===== config.mk =====
export PLATFORM = asap7
export DESIGN_NAME = wb_scoreboard
export DESIGN_NICKNAME = d
export VERILOG_FILES = /design/src/rtl/wb_scoreboard.sv
export SDC_FILE = /design/constraint.sdc
export NUM_CORES = 1
export LEC_CHECK = 0
export ABC_AREA = 1
export BUFFER_PORTS_ARGS = -buffer_cell BUFx2_ASAP7_75t_R
export CORE_ASPECT_RATIO = 0.5
export CORE_MARGIN = 0.5
export CORE_UTILIZATION = 45
export CORNER = TC
export DETAILED_ROUTE_END_ITERATION = 6
export MAX_ROUTING_LAYER = M5
export PLACE_DENSITY = 0.76
export SYNTH_ARGS = -nofsm -noshare
export SYNTH_HDL_FRONTEND = slang
export SYNTH_SLANG_ARGS = --single-unit

===== constraint.sdc =====
# times in ps, capacitances in fF
create_clock -name clk -period 580 [get_ports clk]
set_input_delay 0 -clock clk [delete_from_list [all_inputs] [get_ports clk]]
set_output_delay 0 -clock clk [all_outputs]
set_load 5 [all_outputs]

===== src/rtl/wb_scoreboard.sv =====
// wb_scoreboard: register pending-bit scoreboard with a write-back arbiter.
// Tracks which architectural registers have a result in flight, stalls
// decode on hazards, and merges the single-cycle ALU result stream and the
// long-latency result stream onto one registered register-file write port.
// Optional feature macro: WB_BYPASS_EN (adds rs1_fwd/rs2_fwd and lets a
// source operand whose write is on the write port this cycle proceed).
//
// Handshake: a long result transfers on a rising edge where
// long_valid & long_ready are both 1. The producer holds long_rd/long_data
// stable while long_valid=1 and long_ready=0. An ALU result (alu_valid=1)
// is always taken in the cycle it is presented. An instruction issues on
// the edge where issue_valid=1 and stall=0; decode holds it otherwise.
module wb_scoreboard #(
    parameter int REG_ADDR_WIDTH = 5,
    parameter int REG_WIDTH      = 32,
    parameter int REGFILE_DEPTH  = 32
) (
    input  logic                      clk,
    input  logic                      rstn,
    input  logic                      issue_valid,
    input  logic [REG_ADDR_WIDTH-1:0] issue_rd,
    input  logic [REG_ADDR_WIDTH-1:0] issue_rs1,
    input  logic [REG_ADDR_WIDTH-1:0] issue_rs2,
    input  logic                      issue_long,
    output logic                      stall,
    input  logic                      alu_valid,
    input  logic [REG_ADDR_WIDTH-1:0] alu_rd,
    input  logic [REG_WIDTH-1:0]      alu_data,
    input  logic                      long_valid,
    input  logic [REG_ADDR_WIDTH-1:0] long_rd,
    input  logic [REG_WIDTH-1:0]      long_data,
    output logic                      long_ready,
    output logic [REG_ADDR_WIDTH-1:0] rd_addr,
    output logic [REG_WIDTH-1:0]      rd_inp,
    output logic                      write_en
`ifdef WB_BYPASS_EN
    ,
    output logic [REG_WIDTH-1:0]      rs1_fwd,
    output logic [REG_WIDTH-1:0]      rs2_fwd
`endif
);

    // Which port an instruction completes through does not change how its
    // destination is tracked: both ports clear the same pending bit.
    logic unused_issue_long;
    assign unused_issue_long = issue_long;

    logic [REGFILE_DEPTH-1:0]  pending;
    logic [REGFILE_DEPTH-1:0]  pending_nxt;
    logic                      buf_valid;
    logic [REG_ADDR_WIDTH-1:0] buf_rd;
    logic [REG_WIDTH-1:0]      buf_data;
    logic                      long_hs;
    logic                      buf_load;
    logic                      buf_drain;
    logic                      sel_valid;
    logic [REG_ADDR_WIDTH-1:0] sel_rd;
    logic [REG_WIDTH-1:0]      sel_data;
    logic                      rs1_haz;
    logic                      rs2_haz;
    logic                      rd_haz;
    logic                      issue_fire;

    assign long_ready = ~buf_valid;
    assign long_hs    = long_valid & long_ready;

    // Write-source selection: ALU first, then the buffered long result,
    // then a fresh long result straight through. A long result arriving
    // while the ALU owns the port is parked in the buffer.
    always_comb begin
        sel_valid = 1'b0;
        sel_rd    = '0;
        sel_data  = '0;
        buf_load  = 1'b0;
        buf_drain = 1'b0;
        if (alu_valid) begin
            sel_valid = 1'b1;
            sel_rd    = alu_rd;
            sel_data  = alu_data;
            buf_load  = long_hs;
        end else if (buf_valid) begin
            sel_valid = 1'b1;
            sel_rd    = buf_rd;
            sel_data  = buf_data;
            buf_drain = 1'b1;
        end else if (long_hs) begin
            sel_valid = 1'b1;
            sel_rd    = long_rd;
            sel_data  = long_data;
        end
    end

    // One-entry long-result buffer; reset discards any parked result.
    always_ff @(posedge clk) begin
        if (!rstn) begin
            buf_valid <= 1'b0;
            buf_rd    <= '0;
            buf_data  <= '0;
        end else if (buf_load) begin
            buf_valid <= 1'b1;
            buf_rd    <= long_rd;
            buf_data  <= long_data;
        end else if (buf_drain) begin
            buf_valid <= 1'b0;
        end
    end

    // Registered write port; results to x0 retire without a write strobe.
    always_ff @(posedge clk) begin
        if (!rstn) begin
            write_en <= 1'b0;
            rd_addr  <= '0;
            rd_inp   <= '0;
        end else begin
            write_en <= sel_valid && (sel_rd != '0);
            if (sel_valid) begin
                rd_addr <= sel_rd;
                rd_inp  <= sel_data;
            end
        end
    end

    // Hazard detection; with bypass, a source being written this cycle is
    // forwarded from the write port instead of stalling.
`ifdef WB_BYPASS_EN
    assign rs1_fwd = rd_inp;
    assign rs2_fwd = rd_inp;
    always_comb begin
        rs1_haz = (issue_rs1 != '0) && pending[issue_rs1]
                  && !(write_en && (rd_addr == issue_rs1));
        rs2_haz = (issue_rs2 != '0) && pending[issue_rs2]
                  && !(write_en && (rd_addr == issue_rs2));
        rd_haz  = (issue_rd != '0) && pending[issue_rd];
    end
`else
    always_comb begin
        rs1_haz = (issue_rs1 != '0) && pending[issue_rs1];
        rs2_haz = (issue_rs2 != '0) && pending[issue_rs2];
        rd_haz  = (issue_rd != '0) && pending[issue_rd];
    end
`endif

    assign stall      = issue_valid && (rs1_haz || rs2_haz || rd_haz);
    assign issue_fire = issue_valid && !stall;

    // Next pending state: the write on the port clears, an issue sets, and
    // the set is applied last so it wins on the same register.
    always_comb begin
        pending_nxt = pending;
        if (write_en) begin
            pending_nxt[rd_addr] = 1'b0;
        end
        if (issue_fire && (issue_rd != '0)) begin
            pending_nxt[issue_rd] = 1'b1;
        end
        pending_nxt[0] = 1'b0;
    end

    // Pending-bit register.
    always_ff @(posedge clk) begin
        if (!rstn) begin
            pending <= '0;
        end else begin
            pending <= pending_nxt;
        end
    end

endmodule


# [Word level (Yosys, flattened, before mapping)]
# Cells that the tools add are included.
[totals] latch_bits=0 ff_bits=108 ram_bits=0 output_inout_bits=40 n_memories=0 input_bits=95 elab_cells=62 mem_bits_ro=0
[classes] n_addsub=0 n_shift=0 div_mod_pow=0 reduce_logical=17 magnitude_cmp=6 n_mul=0 bitwise=5 eq_ne=0 n_mux=26
[op_table] cell="2-to-1 mux 32 bit" n=5
[op_table] cell="bitwise AND 32 bit" n=1
[op_table] cell="inverter 32 bit" n=1
[op_table] cell="OR 32 bit" n=1
[op_table] cell="less-than comparator 5 x 6 -> 1 bit (second input constant)" n=4
[op_table] cell="nonzero test 5 bit" n=4
[op_table] cell="binary-select mux 1 bit (select 5 bit)" n=3
[op_table] cell="2-to-1 mux 5 bit" n=3
[op_table] cell="2-to-1 mux 1 bit" n=13
[op_table] cell="demux 1 bit (select 5 bit)" n=2
[op_table] cell="greater-or-equal comparator 5 x 1 -> 1 bit (second input constant)" n=2
[op_table] cell="logical AND 1 bit" n=9
[op_table] cell="logical OR 1 bit" n=2
[op_table] cell="nonzero test 2 bit" n=1
[op_table] cell="bitwise AND 1 bit" n=1
[op_table] cell="logical NOT 1 bit" n=1
[op_table] cell="inverter 1 bit" n=1

# [Logic depth before layout (Yosys ltp)]
[depth] depth_word=10 depth_mapped=14 depth_no_buf=11

# [Least setup slack after synthesis]
# OpenSTA, ideal clock, no wires.
[synth_path] path_type="register -> register" startpoint="reg buf_valid" endpoint="reg buf_data[20]" stages_incl_launch_ff=6 path_buffers=3 arrival_time_ps=253.1 path_slack_ps=306.8 setup_ps=20.1 synth_period_minus_slack_ps=273.2 required_ps=559.9 cell_sequence="DFFHQNx1 > AND3x1 > BUFx2 > BUFx2 > BUFx2 > OA211x2"
[synth_between] elab_chain_cells=3
[synth_rtl] item="start, declared" line_no="50" source="logic buf_valid;"
[synth_rtl] item="start signal, assigned" line_no="96" source="buf_valid <= 1'b0;"
[synth_rtl] item="start signal, assigned" line_no="100" source="buf_valid <= 1'b1;"
[synth_rtl] item="start signal, assigned" line_no="104" source="buf_valid <= 1'b0;"
[synth_rtl] item="inverter 1 bit" line_no="64" source="assign long_ready = ~buf_valid;"
[synth_rtl] item="bitwise AND 1 bit" line_no="65" source="assign long_hs = long_valid & long_ready;"
[synth_rtl] item="2-to-1 mux 1 bit" line_no="76" source="if (alu_valid) begin"
[synth_rtl] item="end signal, assigned" line_no="102" source="buf_data <= long_data;"
[synth_rtl] item="end, declared" line_no="52" source="logic [REG_WIDTH-1:0] buf_data;"
# Every way passes these cells.
# A chain may end at the register's enable or synchronous reset.

# [Worst setup path after layout]
[layout_path] startpoint="reg buf_valid" endpoint="reg rd_inp[30]"
[layout_between] elab_chain_cells=5 elab_cells_between_ends=8 cone_classes="mux (6); bitwise (2)"
[layout_rtl] item="inverter 1 bit" line_no="64"
[layout_rtl] item="bitwise AND 1 bit" line_no="65"
[layout_rtl] item="2-to-1 mux 32 bit or 2-to-1 mux 1 bit (tied branches)" line_no="86" source="end else if (long_hs) begin"
[layout_rtl] item="2-to-1 mux 32 bit or 2-to-1 mux 1 bit (tied branches)" line_no="81" source="end else if (buf_valid) begin"
[layout_rtl] item="2-to-1 mux 32 bit or 2-to-1 mux 1 bit (tied branches)" line_no="76"
[layout_rtl] item="end signal, assigned" line_no="118" source="rd_inp <= sel_data;"
[layout_rtl] item="end, declared" line_no="34" source="output logic [REG_WIDTH-1:0] rd_inp,"
# Parallel ways exist; a longest one is shown, timed or not.

==> impl_metrics.ini <==
[outcome]
status = complete, no violations

[cells_and_area]
diodes = 0
area_growth_pct = 17.2
finalNetCount = 1212
stdcell_count = 1202
drive_above_1_share_pct = 34.7

[timing]
setup_viol = 0
period_share_pct = 64.8
tightestPinTransition_ps = 244
period_needed_ps = 376
rsz0062_at_grt = no
hold_viol_final = 0
timing.fmax_mhz = 2660
slew_violations = 0
fin_tns_setup_ps = 0
slew_headroom_pct = 23.9
fin_worst_skew_ps = 4.44

[setup_path]
crit_buf_inv = 3
cp-start-kind = register
crit_type = reg2reg
worstSetupEndpointType = register
crit_required_ps = 626
slowest_stage = DFFHQNx1
crit_path_max_incr_delay_ps = 83
crit_family = buffers and inverters
worst_ep_arrival_time_ps = 422
worstPathMaxFanout = 42
critical_path.cell_chain = INVx2 -> BUFx6f -> OR3x1 -> AO21x1 -> AOI221x1 -> BUFx2

[placed_design]
dpl.cell_count = 1057
routabilityCongestion = 0.611
numPortBuffers = 133
dp_hpwl_um = 1600

[grt]
grt-ovfl-total = 0
grt_max_degree = 65
grt_pass1_vias = 8569
grt_pass1_wl_um = 3950
grt_usage_pct = 13.9

[die]
die-area_um2 = 280
start_util_pct = 46.4
die_w_um = 23.2
num_rows = 40
core_area_um2 = 239
die_height_um = 12.1
io_pins = 135

[worst_hold_path]
min_path_type = in2reg

[routing]
routed_wirelength_um = 2400
via_per_inst = 7.26
dr.pass1.iters = 4
vias = 8731
wl_per_cell_um = 1.99
drtIter0Drc = 234
drc = 0
ant_nets = 0

[synthesis]
syn_nets = 1003
synth-seq-cells = 107
yosysMostFrequentCell = INVx1
async_flop_share_pct = 0
synth_commonest_cells = 142 x INVx1, 107 x DFFHQNx1, 88 x AOI21x1, 76 x NAND2x1, 71 x AO21x1
syn_area_per_cell_um2 = 0.122
yosysTopAreaCell = DFFHQNx1
synth.distinct_cells = 28
ys_seq_area_share_pct = 28.2
netlist_area_um2 = 111
yosys_warnings = 1
synth.area.top_cells = DFFHQNx1 28%, AOI21x1 9.3%, NAND2x1 6.0%, AOI221x1 5.9%, AO21x1 5.6%
netlist_instances = 908
synth_top_area_share_pct = 28.2
ys.flop_type = DFFHQNx1

[pwr]
power_leakage_nw = 105
power_density_nw_per_um2 = 4390
ir_drop_v = 0.00188
power.total_mw = 0.569

[clock_tree]
htreeDepth = 3
cts.sinks = 107
cts-root-buf = BUFx8
cts_tree = built
cts_made_buffers = 9
clock_latency_ps = 58
cts_setup_buffers = 0
cts_buffer_depth = 2
clkTransAtPathRegs_ps = 21

[run]
max_cap_viol_count = 0
==> placed cells by master, fill, tap and decap left out, types with 5 or more instances in the layout <==
master and instances:
DFFHQNx1 107, AOI21x1 88, NOR2x1 43, OAI22x1 5, OR4x1 5, AND3x1 53
AOI221x1 32, BUFx3 8, NAND2x1 76, NAND3x2 21, OAI21x1 44, INVx1 140
NAND3x1 11, OA211x2 38, AO21x1 71, AOI211x1 16, BUFx2 264, AND2x2 27
BUFx8 9, INVx2 5, OR3x1 42
==> cells by family after synthesis <==
kind of cell	share of synthesized area, %
and+or+nand+nor	27.3
AOI/OAI and AO/OA	32.7
buffers and inverters	11.8
DFF	28.2
==> final cells by class <==
cell class / count / area, µm²
fillers: 1134 / 109
multi-input cells: 579 / 66.4
flip-flops and latches: 107 / 31.2
repair buffers: 273 / 20.2
inverters: 147 / 6.58
clock buffers: 15 / 2.92
well taps: 80 / 2.33
clock inverters: 1 / 0.0729
==> worst min-delay path: stages <==
cell     delay [ps]
BUFx2            15
BUFx2            25
OA211x2          34
==> metal layers <==
metal / wire length, µm / up-vias / global-route usage (%)
M1: - / 3462 / -
M4: 177 / 115 / 2.35
M6: 0 / 0 / -
M7: 0 / - / -
M5: 85 / 0 / 2.98
M3: 1230 / 477 / 22.4
M2: 900 / 4677 / 24.0
==> report_power, final <==
part / internal [mW] / switching, mW / total (mW)
registers: 0.232 / 0.00713 / 0.239
clock network: 0.102 / 0.0768 / 0.178
logic: 0.0582 / 0.0932 / 0.151
==> sequential cells by signal (all words and copies together) (netlist names) <==
name,flops
rd_addr,5
pending,31
buf_rd,5
write_en,1
buf_data,32
rd_inp,32
buf_valid,1
==> per-stage QoR <==
step / setup WS, ps / area [µm²] / utilization, % / hold slack, ps
2_1_floorplan: 307 / 111 / - / 12.5
3_3_place_gp: 194 / 117 / 49.2 / 33.7
3_5_place_dp: 190 / 117 / 49.2 / 33.9
4_1_cts: 227 / 130 / 54.4 / 0.599
5_1_grt: 193 / 130 / 54.4 / 1.16
6_report: 204 / 130 / 54.4 / 3.59
==> path summary, 6_finish.rpt <==
check | start | to | slack, ps | cells past startpoint
setup / recovery | buf_valid$_SDFFE_PN0P_ | rd_inp[30]$_SDFFE_PN0P_ | 204 | 6
hold / removal | long_valid | buf_valid$_SDFFE_PN0P_ | 4 | 3
setup reg to reg | buf_valid$_SDFFE_PN0P_ | rd_inp[30]$_SDFFE_PN0P_ | 204 | 6
hold reg to reg | rd_inp[9]$_SDFFE_PN0P_ | rd_inp[9]$_SDFFE_PN0P_ | 61 | 1
==> timing repair <==
action / in CTS / in global routing
gates resized for setup: 0 / 0
hold endpoints to repair: 77 / 0
hold buffers: 129 / 0
(Power assumes the default switching activity.)
